File: src/rtl/mau_window_ctrl.sv
// ============================================================================
// mau_window_ctrl : sequencer for the 7x7 line-memory window unit; paces the
//                   pixel stream, injects end-of-frame padding shifts and
//                   tags each window with its centre coordinates.
// Revision 1.0
// ============================================================================
`default_nettype none

module mau_window_ctrl #(
   parameter int IMG_WIDTH  = 640,
   parameter int IMG_HEIGHT = 480,
   parameter int COL_W      = 10,
   parameter int ROW_W      = 9,
   parameter int PIX_W      = 20
) (
   input  logic             clk,
   input  logic             reset,
   input  logic             in_valid,
   input  logic             in_sof,
   output logic             in_ready,
   output logic             mau_data_enable,
   output logic             mau_pad_sel,
   output logic             out_valid,
   output logic [ROW_W-1:0] out_row,
   output logic [COL_W-1:0] out_col,
   output logic             out_border,
   output logic             frame_done,
   output logic             busy,
   output logic             sof_err
);

   typedef enum logic [1:0] {S_IDLE, S_FILL, S_STREAM, S_FLUSH} state_t;

   localparam logic [PIX_W-1:0] FILL_N    = PIX_W'(3*IMG_WIDTH + 3);
   localparam logic [PIX_W-1:0] NPIX_M1   = PIX_W'(IMG_WIDTH*IMG_HEIGHT - 1);
   localparam logic [PIX_W-1:0] FLUSH_END = PIX_W'(IMG_WIDTH*IMG_HEIGHT + 3*IMG_WIDTH + 2);
   localparam logic [PIX_W-1:0] PIX_ONE   = PIX_W'(1);
   localparam logic [COL_W-1:0] COL_LAST  = COL_W'(IMG_WIDTH - 1);
   localparam logic [COL_W-1:0] COL_HI    = COL_W'(IMG_WIDTH - 4);
   localparam logic [COL_W-1:0] COL_LO    = COL_W'(3);
   localparam logic [COL_W-1:0] COL_ONE   = COL_W'(1);
   localparam logic [ROW_W-1:0] ROW_LAST  = ROW_W'(IMG_HEIGHT - 1);
   localparam logic [ROW_W-1:0] ROW_HI    = ROW_W'(IMG_HEIGHT - 4);
   localparam logic [ROW_W-1:0] ROW_LO    = ROW_W'(3);
   localparam logic [ROW_W-1:0] ROW_ONE   = ROW_W'(1);

   state_t           state_q;
   logic [PIX_W-1:0] in_cnt_q, shift_cnt_q;
   logic [ROW_W-1:0] row_q, r1_q, out_row_q;
   logic [COL_W-1:0] col_q, c1_q, out_col_q;
   logic             v1_q, b1_q, l1_q;
   logic             out_valid_q, out_border_q, frame_done_q, sof_err_q;

   logic acc, restart, streaming, kill, shift, win, border_d, last_d;

   assign in_ready  = ~reset & (state_q != S_FLUSH);
   assign acc       = in_valid & in_ready;
   assign restart   = acc & in_sof;
   assign streaming = (state_q == S_FILL) | (state_q == S_STREAM);
   assign kill      = restart & streaming;
   assign shift     = ((state_q == S_FLUSH) & ~reset) | restart | (acc & streaming);
   // The restart shift is pixel 0 of a new frame, so it never yields a window.
   assign win       = shift & ~restart & (shift_cnt_q >= FILL_N);

   assign border_d = (row_q < ROW_LO) | (row_q > ROW_HI) | (col_q < COL_LO) | (col_q > COL_HI);
   assign last_d   = (row_q == ROW_LAST) & (col_q == COL_LAST);

   assign mau_data_enable = shift;
   assign mau_pad_sel     = (state_q == S_FLUSH) & ~reset;
   assign busy            = (state_q != S_IDLE);
   assign out_valid       = out_valid_q;
   assign out_row         = out_row_q;
   assign out_col         = out_col_q;
   assign out_border      = out_border_q;
   assign frame_done      = frame_done_q;
   assign sof_err         = sof_err_q;

   always_ff @(posedge clk) begin
      if (reset) begin
         state_q      <= S_IDLE;
         in_cnt_q     <= '0;
         shift_cnt_q  <= '0;
         row_q        <= '0;
         col_q        <= '0;
         v1_q         <= 1'b0;
         r1_q         <= '0;
         c1_q         <= '0;
         b1_q         <= 1'b0;
         l1_q         <= 1'b0;
         out_valid_q  <= 1'b0;
         out_row_q    <= '0;
         out_col_q    <= '0;
         out_border_q <= 1'b0;
         frame_done_q <= 1'b0;
         sof_err_q    <= 1'b0;
      end else begin
         sof_err_q <= kill;

         // Two-stage tag pipeline tracks the window unit's cell + output registers.
         v1_q <= win;
         if (win) begin
            r1_q <= row_q;
            c1_q <= col_q;
            b1_q <= border_d;
            l1_q <= last_d;
         end
         out_valid_q  <= v1_q & ~kill;
         frame_done_q <= v1_q & ~kill & l1_q;
         if (v1_q & ~kill) begin
            out_row_q    <= r1_q;
            out_col_q    <= c1_q;
            out_border_q <= b1_q;
         end

         if (restart) begin
            row_q <= '0;
            col_q <= '0;
         end else if (win) begin
            if (col_q == COL_LAST) begin
               col_q <= '0;
               row_q <= (row_q == ROW_LAST) ? '0 : row_q + ROW_ONE;
            end else begin
               col_q <= col_q + COL_ONE;
            end
         end

         if (restart) begin
            state_q     <= S_FILL;
            in_cnt_q    <= PIX_ONE;
            shift_cnt_q <= PIX_ONE;
         end else begin
            case (state_q)
               S_FILL, S_STREAM: begin
                  if (acc) begin
                     in_cnt_q    <= in_cnt_q + PIX_ONE;
                     shift_cnt_q <= shift_cnt_q + PIX_ONE;
                     if (in_cnt_q == NPIX_M1)
                        state_q <= S_FLUSH;
                     else if (shift_cnt_q == FILL_N)
                        state_q <= S_STREAM;
                  end
               end
               S_FLUSH: begin
                  shift_cnt_q <= shift_cnt_q + PIX_ONE;
                  if (shift_cnt_q == FLUSH_END)
                     state_q <= S_IDLE;
               end
               default: ;
            endcase
         end
      end
   end

endmodule

`default_nettype wire

File: config.mk
export PLATFORM = asap7
export DESIGN_NAME = mau_window_ctrl
export DESIGN_NICKNAME = d
export VERILOG_FILES = /design/src/rtl/mau_window_ctrl.sv
export SDC_FILE = /design/constraint.sdc
export NUM_CORES = 1
export LEC_CHECK = 0
export BUFFER_PORTS_ARGS = -buffer_cell BUFx2_ASAP7_75t_R
export CAP_MARGIN = 20
export CORE_AREA = 3 3 16.6 16.8
export CORNER = BC
export CTS_CLUSTER_DIAMETER = 40
export DETAILED_ROUTE_END_ITERATION = 10
export DIE_AREA = 0 0 19.6 19.8
export GPL_TIMING_DRIVEN = 0
export PLACE_DENSITY = 0.7
export SKIP_CTS_REPAIR_TIMING = 1
export SLEW_MARGIN = 20
export SYNTH_ARGS = -nofsm -noshare
export SYNTH_HDL_FRONTEND = slang
export SYNTH_SLANG_ARGS = --single-unit
export TNS_END_PERCENT = 30
File: constraint.sdc
# times in ps, capacitances in fF
create_clock -name clk -period 230 [get_ports clk]
set_clock_uncertainty 5 [all_clocks]
set_input_delay 11.5 -clock clk [delete_from_list [all_inputs] [get_ports clk]]
set_output_delay 11.5 -clock clk [all_outputs]
set_load 2 [all_outputs]
==> impl_metrics.yaml, run 1 <==
outcome:
  status: "finished, violations left"
  violations: "negative setup slack"
finish:
  multiInputGateArea_sq_um: 34.82
  layout_commonest_cell: "DFFHQNx1"
  finalInstanceArea_sq_um: 80.83
  n_fill_cell: 892
  syn_to_final_growth_pct: 14.66
  num-nets-final: 608
  regArea_sq_um: 30.98
  final_util_pct: 44.18
  drive_gt1_share_pct: 39.24
  antenna_cells: 0
  mostFrequentLayoutCells: "DFFHQNx1 (101), INVx1 (61), BUFx2 (53)"
route:
  dr_wl_m4_um: 112
  first_pass_iters: 4
  drt-vias-per-instance: 6.742
  drtIter0Drc: 71
  avgRoutedWirePerCell_um: 1.849
  dr_wl_m3_um: 597
  drtAntennaViolNets: 0
  remaining_drc_errors: 0
  m2Wirelength_um: 587
  vias: 4780
  wl_um: 1311
timing:
  setup_viol: 19
  timing.fmax_ghz: 4.125
  rsz0062_at_grt: "true"
  setup_tns_ps: -128.6
  worst_pin_slew_ps: 51.52
  slew_violations: 0
  fin_crit_ps: 242.4
  setup_ws_ps: -12.42
  slew_headroom_pct: 83.90
  timing.hold.ws_ps: 1.681
  period_share_pct: 105.4
  hold_violations: 0
worst_setup_path:
  slowest_stage: "DFFHQNx2"
  criticalPathCategory: "register to register"
  critPathLaunch: "state_q[1]"
  critPathMaxStageDelay_ps: 56
  crit_fanout: 6
  timing.rr.end: "shift_cnt_q[13]"
  rrSetupSlack_ps: -12
  cp.arrival_ps: 281
  reg2reg_from: "state_q[1]"
  r2r_cells: 7
  crit_path_cell_trace: "OR2x6 > OA31x2 > OR5x1 > BUFx6f > OR3x1 > XOR2x2 > AND2x2"
  required_ps: 268
  cp-end-kind: "register"
  crit_end: "shift_cnt_q[13]"
  start_kind: "register"
synthesis:
  netlist_instances: 528
  yosys_warnings: 1
  ys_seq_area_share_pct: 43.85
  syn_area_sq_um: 70.49
  ys_types: 35
  syn_nets: 532
  synthArstFlopShare_pct: 0
  avgSynthCellArea_sq_um: 0.1335
  ys_ff_latch: 106
  synth_flop_cell: "DFFHQNx1"
placed_design:
  numPortBuffers: 30
  hpwl_um: 970.7
  dpl-instance-area_sq_um: 75.64
  globalplace.congestion: 0.5057
global_route:
  track_usage_pct: 3.949
  grt_pass1_wl_um: 2056
  grt_pass1_vias: 4164
  grt_start_max_net_pins: 19
  overflow: 0
power:
  swShare_pct: 25.19
  leakagePower_nw: 57.51
  power_density_nw_per_um2: 13640
  seq_power_share_pct: 62.7
  power_frac_comb_pct: 3.1
  power.switching_w: 0.0002777
  clkPwrFrac_pct: 34.2
  p_total_w: 0.001102
  vdd_ir_drop_max_v: 0.005035
  p_int_w: 0.0008246
clock_network:
  cts_sinks: 106
  root_buffer: "BUFx4"
  clkTransAtPathRegs_ps: 23
  clockBufferDepth: 2
  cts_tree: "done"
  cts-htree-levels: 3
  clkLatencyLatePin_ps: 51
  cts_made_buffers: 9
floorplanning:
  fp.dieW_um: 19.60
  die_area_sq_um: 388.1
  ios: 31
  die_h_um: 19.80
  core_sq_um: 183.0
  rows: 50
  start_util_pct: 38.53
run:
  drv_cap: 0
hold_path:
  hold_class: "primary input to register"
## worst max-delay path, delay by kind of cell (launching register included)
| family | cells | cell delay [ps] |
|---|---|---|
| AND/OR/NAND/NOR | 4 | 106 |
| flip-flops | 1 | 56 |
| XOR/XNOR | 1 | 26 |
| AO/OA/AOI/OAI | 1 | 23 |
| buffers and inverters | 1 | 18 |
## logic make-up after synthesis
logic type	share of synthesized area (%)
buf+inv	7.053
compound gates	15.80
flops	43.85
simple gates	28.91
xor+xnor	4.385
## stage by stage
| step | std cells | worst slack, ps |
|---|---|---|
| 6_report | 709 | -12.42 |
| 2_1_floorplan | 528 | -15.96 |
| 3_5_place_dp | 658 | -25.71 |
| 3_3_place_gp | 658 | -23.86 |
| 5_1_grt | 709 | -16.74 |
| 4_1_cts | 674 | -25.73 |
## metal layers
layer | GRT usage [%] | share of wire, %
M2 | 9.777 | 45
M3 | 7.193 | 46
M4 | 1.524 | 8.5
M5 | 0.7110 | 1.1
M6 | 0 | 0
M7 | 0 | 0
## power groups by stage
stage	Combinational [W]	Sequential, W	Clock (W)
final	0.0000339	0.000692	0.000377
after global routing	0.0000356	0.000692	0.000400
after CTS	0.0000324	0.000691	0.000382
after detailed placement	0.0000322	0.000720	0
after global placement	0.0000321	0.000720	0
after floorplan	0.0000236	0.000720	0
## cell type report
| cell class | instances | share of cell area, % |
|---|---|---|
| plain buffers | 27 | 3.120 |
| multi-input cells | 333 | 43.07 |
| clock inverters | 6 | 0.7756 |
| well taps | 100 | 3.608 |
| inverters | 62 | 3.391 |
| flip-flops and latches | 106 | 38.33 |
| repair buffers | 65 | 6.475 |
| clock buffers | 10 | 1.227 |
## cell usage after synthesis (all sizes together), types with 2 or more instances
cell	n	area, sq um
AND2	24	2.158
INV	62	2.726
OR5	10	1.166
AO21	8	0.6998
NOR3	2	0.3208
OA21	7	0.7144
DFFHQN	106	30.91
AOI21	5	0.5832
OA211	48	5.599
OAI21	27	3.149
XOR2	10	1.604
AND3	33	2.916
AND5	4	0.4666
BUF	27	2.245
OR2	15	1.400
NOR2	10	0.8748
OR4	19	1.997
XNOR2	9	1.487
NAND2	48	4.199
OR3	40	3.601
AND4	11	1.123
## worst min path at each step
stage | startpoint | endpoint | slack, ps | cells after the start
floorplan | in_valid | sof_err | 9 | 1
global placement | in_valid | sof_err | 34 | 2
detailed placement | in_valid | sof_err | 35 | 2
CTS | in_valid | sof_err | -22 | 2
global route | in_valid | row_q[5] | 0.3 | 4
finish | in_valid | row_q[5] | 2 | 4
## registers in the layout, indices dropped and copies added (netlist names), 2 cells and up
| name | flops |
|---|---|
| out_row | 9 |
| col_q | 10 |
| in_cnt_q | 20 |
| shift_cnt_q | 20 |
| state_q | 2 |
| row_q | 9 |
| out_col | 10 |
| r1_q | 9 |
| c1_q | 10 |
No activity file was read; power rests on OpenSTA's default activity.
==> inputs of run 2 (changes only) <==
--- a/config.mk
+++ b/config.mk
@@ -17,3 +17,3 @@
 export SKIP_CTS_REPAIR_TIMING = 1
-export SLEW_MARGIN = 20
+export SLEW_MARGIN = 25
 export SYNTH_ARGS = -nofsm -noshare
--- a/constraint.sdc
+++ b/constraint.sdc
@@ -5,2 +5,2 @@
 set_output_delay 11.5 -clock clk [all_outputs]
-set_load 2 [all_outputs]
+set_load 5 [all_outputs]
==> impl_metrics.yaml, run 2 (synthesis results as in run 1) <==
power:
  vdd_ir_drop_max_v: 0.005026
  leakagePower_nw: 57.54
  p_total_w: 0.001103
  power_density_nw_per_um2: 13650
floorplanning:
  rows: 50
  die_h_um: 19.80
  core_sq_um: 183.0
  start_util_pct: 38.53
  ios: 31
  die_area_sq_um: 388.1
  fp.dieW_um: 19.60
placed_design:
  numPortBuffers: 30
  hpwl_um: 970.7
  dpl.cell_count: 658
  globalplace.congestion: 0.5057
outcome:
  status: "finished, violations left"
  violations: "negative setup slack"
clock_network:
  clockBufferDepth: 2
  clkLatencyLatePin_ps: 51
  cts_made_buffers: 9
  clkTransAtPathRegs_ps: 23
  cts-htree-levels: 3
  cts_tree: "done"
  root_buffer: "BUFx4"
  cts_sinks: 106
finish:
  multiInputGateArea_sq_um: 34.82
  drive_gt1_share_pct: 39.24
  regArea_sq_um: 30.98
  antenna_cells: 0
  layout_commonest_cell: "DFFHQNx1"
  n_fill_cell: 892
  mostFrequentLayoutCells: "DFFHQNx1 (101), INVx1 (61), BUFx2 (52)"
  top_regs: "in_cnt_q (20), shift_cnt_q (20)"
  num-nets-final: 608
  fin_cells: 709
  syn_to_final_growth_pct: 14.69
worst_setup_path:
  criticalPathCategory: "register to register"
  critPathLaunch: "state_q[1]"
  crit_path_cell_trace: "OR2x6 > OA31x2 > OR5x1 > BUFx6f > OR3x1 > XOR2x2 > AND2x2"
  crit_fanout: 6
  cp.arrival_ps: 281
  slowest_stage: "DFFHQNx2"
  required_ps: 268
  reg2reg_from: "state_q[1]"
  start_kind: "register"
  timing.rr.end: "shift_cnt_q[13]"
  critPathMaxStageDelay_ps: 56
  rrSetupSlack_ps: -12
  crit_end: "shift_cnt_q[13]"
  cp-end-kind: "register"
  r2r_cells: 7
global_route:
  track_usage_pct: 3.949
  grt_pass1_vias: 4164
  grt_pass1_wl_um: 2056
  grt_start_max_net_pins: 19
  overflow: 0
timing:
  slew_headroom_pct: 83.66
  slew_violations: 0
  worst_pin_slew_ps: 52.28
  fin_crit_ps: 242.4
  period_share_pct: 105.4
  setup_ws_ps: -12.43
  timing.fmax_ghz: 4.125
  hold_violations: 0
  timing.hold.ws_ps: 1.549
  setup_viol: 19
  rsz0062_at_grt: "true"
route:
  first_pass_iters: 4
  wl_um: 1312
  drtAntennaViolNets: 0
  remaining_drc_errors: 0
  avgRoutedWirePerCell_um: 1.850
  drtIter0Drc: 71
  vias: 4784
  drt-vias-per-instance: 6.748
run:
  drv_cap: 0
hold_path:
  min_path_cells: 4
  hold_class: "primary input to register"
==> run 2: routing by layer <==
metal	vias up	wire, um	GRT usage [%]
M2	2576	581	9.777
M1	1972	-	-
M3	216	597	7.193
M6	0	0	0
M5	2	14	0.7110
M7	-	0	0
M4	18	118	1.524
==> run 2: power breakdown <==
group / internal (W) / switching, W / leakage [nW] / total [W]
Sequential: 0.000690 / 0.00000130 / 17.7 / 0.000691
Clock: 0.000123 / 0.000254 / 1.23 / 0.000377
Combinational: 0.0000117 / 0.0000231 / 38.6 / 0.0000349
==> run 2: worst max-delay path, delay by kind of cell (launching register included) <==
kind | cells | cell delay [ps]
and+or+nand+nor | 4 | 106
DFF | 1 | 56
xor gates and xnor gates | 1 | 26
AOI/OAI and AO/OA | 1 | 23
buffers and inverters | 1 | 18
==> run 2: area by class of cell <==
type | count | area share, %
Sequential cell | 106 | 38.32
Buffer | 27 | 3.120
Multi-Input combinational cell | 333 | 43.07
Clock inverter | 6 | 0.7755
Clock buffer | 10 | 1.226
Tap cell | 100 | 3.607
Timing Repair Buffer | 65 | 6.492
Inverter | 62 | 3.390
==> run 2: how the worst min path moves through the flow <==
stage	startpoint	end	slack [ps]
2_1_floorplan	in_valid	sof_err	9
3_3_place_gp	in_valid	sof_err	34
3_5_place_dp	in_valid	sof_err	35
4_1_cts	in_valid	sof_err	-22
5_1_grt	in_valid	row_q[5]	0.3
6_report	in_valid	row_q[5]	2
==> run 2: through the flow <==
stage	cell area, sq um	setup TNS, ps	setup WS [ps]	utilization [%]
CTS	77.26	-382.5	-25.73	42.22
global route	80.85	-255.7	-16.74	44.18
finish	80.85	-129.2	-12.43	44.18
detailed placement	75.64	-429.7	-25.71	41.34
floorplan	70.54	-76.83	-15.96	-
global placement	75.64	-353.8	-23.86	41.34
==> inputs of run 3 (changes only) <==
- PLACE_DENSITY: 0.7 -> 0.55
==> impl_metrics.yaml, run 3 (synthesis results as in run 1) <==
finish:
  syn_to_final_growth_pct: 15.49
  fin_cells: 709
  multiInputGateArea_sq_um: 34.82
  regArea_sq_um: 30.97
  drive_gt1_share_pct: 39.08
  layout_commonest_cell: "DFFHQNx1"
  top_regs: "in_cnt_q (20), shift_cnt_q (20)"
  num-nets-final: 608
  finalInstanceArea_sq_um: 81.41
  mostFrequentLayoutCells: "DFFHQNx1 (102), INVx1 (61), BUFx2 (53)"
  n_fill_cell: 934
  antenna_cells: 0
worst_setup_path:
  reg2reg_from: "in_cnt_q[5]"
  criticalPathCategory: "register to register"
  r2r_cells: 7
  cp-end-kind: "register"
  crit_path_cell_trace: "OR4x2 > OR4x1 > OR4x2 > BUFx3 > OR3x4 > NAND2x1 > AND3x1"
  cp.arrival_ps: 284
  required_ps: 269
  slowest_stage: "DFFHQNx1"
  crit_fanout: 5
  cp_top_family: "simple AND/OR/NAND/NOR gates"
  timing.rr.end: "in_cnt_q[17]"
  rrSetupSlack_ps: -15
  cp_num_buf_inv: 1
  start_kind: "register"
  critPathMaxStageDelay_ps: 47
  crit_top_cell: "OR4x2"
clock_network:
  root_buffer: "BUFx4"
  clkTransAtPathRegs_ps: 25
  clkLatencyLatePin_ps: 52
  clockBufferDepth: 2
  cts_sinks: 106
  cts_tree: "done"
  cts-htree-levels: 3
  cts_made_buffers: 9
global_route:
  overflow: 0
  track_usage_pct: 4.152
  grt_pass1_wl_um: 2110
  grt_pass1_vias: 4164
  grt_start_max_net_pins: 20
timing:
  fin_crit_ps: 245.4
  timing.fmax_ghz: 4.075
  setup_viol: 18
  slew_violations: 0
  rsz0062_at_grt: "true"
  slew_headroom_pct: 83.38
  worst_pin_slew_ps: 53.17
  setup_tns_ps: -154.7
  period_share_pct: 106.7
  hold_violations: 0
  setup_ws_ps: -15.38
hold_path:
  holdCritStartpoint: "reset"
  hold_class: "primary input to register"
  min_path_cells: 4
  hold_end: "l1_q"
power:
  power_density_nw_per_um2: 14070
  leakagePower_nw: 57.49
  p_total_w: 0.001145
  vdd_ir_drop_max_v: 0.005318
placed_design:
  hpwl_um: 990.7
  dpl.cell_count: 658
  globalplace.congestion: 0.5201
  dpl-instance-area_sq_um: 75.64
  numPortBuffers: 30
route:
  first_pass_iters: 2
  dr_wl_m4_um: 84
  dr_wl_m3_um: 634
  remaining_drc_errors: 0
  m2Wirelength_um: 614
  wl_um: 1351
  vias: 4734
  drt-vias-per-instance: 6.677
  avgRoutedWirePerCell_um: 1.906
  drtAntennaViolNets: 0
  drtIter0Drc: 96
outcome:
  status: "finished, violations left"
  violations: "negative setup slack"
floorplanning:
  rows: 50
  ios: 31
  fp.dieW_um: 19.60
  die_area_sq_um: 388.1
  start_util_pct: 38.53
  die_h_um: 19.80
  core_sq_um: 183.0
run:
  drv_cap: 0
==> run 3: how the worst max path moves through the flow <==
stage,endpoint,depth (start not counted),slack [ps],start
2_1_floorplan,in_cnt_q[18],6,-16,in_cnt_q[5]
3_3_place_gp,in_cnt_q[18],6,-25,in_cnt_q[5]
3_5_place_dp,in_cnt_q[18],6,-28,in_cnt_q[5]
4_1_cts,in_cnt_q[18],6,-27,in_cnt_q[5]
5_1_grt,in_cnt_q[19],7,-20,in_cnt_q[5]
6_report,in_cnt_q[17],7,-15,in_cnt_q[5]
==> run 3: where the power goes <==
part	internal, W	switching, W	total (W)
clock network	0.000150	0.000268	0.000418
logic	0.0000122	0.0000238	0.0000360
registers	0.000690	0.00000130	0.000692
total	0.000852	0.000293	0.00115
==> run 3: worst register-to-register path, delay by kind of cell, from the launching register on <==
family        cells  stage delay, ps
simple gates      6             169
buf+inv           1              17
flops             1              47
==> run 3: stage by stage <==
| step | util [%] | hold WS [ps] | setup WS [ps] |
|---|---|---|---|
| 2_1_floorplan | - | 9.445 | -15.96 |
| 3_3_place_gp | 41.34 | 35.20 | -24.91 |
| 3_5_place_dp | 41.34 | 34.87 | -27.52 |
| 4_1_cts | 42.57 | -23.83 | -26.96 |
| 5_1_grt | 44.49 | 0.5643 | -19.81 |
| 6_report | 44.49 | 3.063 | -15.38 |
==> run 3: cell type report <==
| cell class | count | area share (%) |
|---|---|---|
| Tap cell | 100 | 3.582 |
| Timing Repair Buffer | 65 | 6.501 |
| Buffer | 27 | 2.973 |
| Clock inverter | 6 | 1.361 |
| Sequential cell | 106 | 38.04 |
| Inverter | 62 | 3.367 |
| Clock buffer | 10 | 1.415 |
| Multi-Input combinational cell | 333 | 42.77 |
==> run 3: per-layer routing <==
layer	share of wire [%]	vias up	GRT usage, %
M1	-	1970	-
M2	45	2579	9.867
M3	47	168	7.877
M4	6.2	17	1.514
M5	1.3	0	0.8965
M6	0	0	0
M7	0	-	0
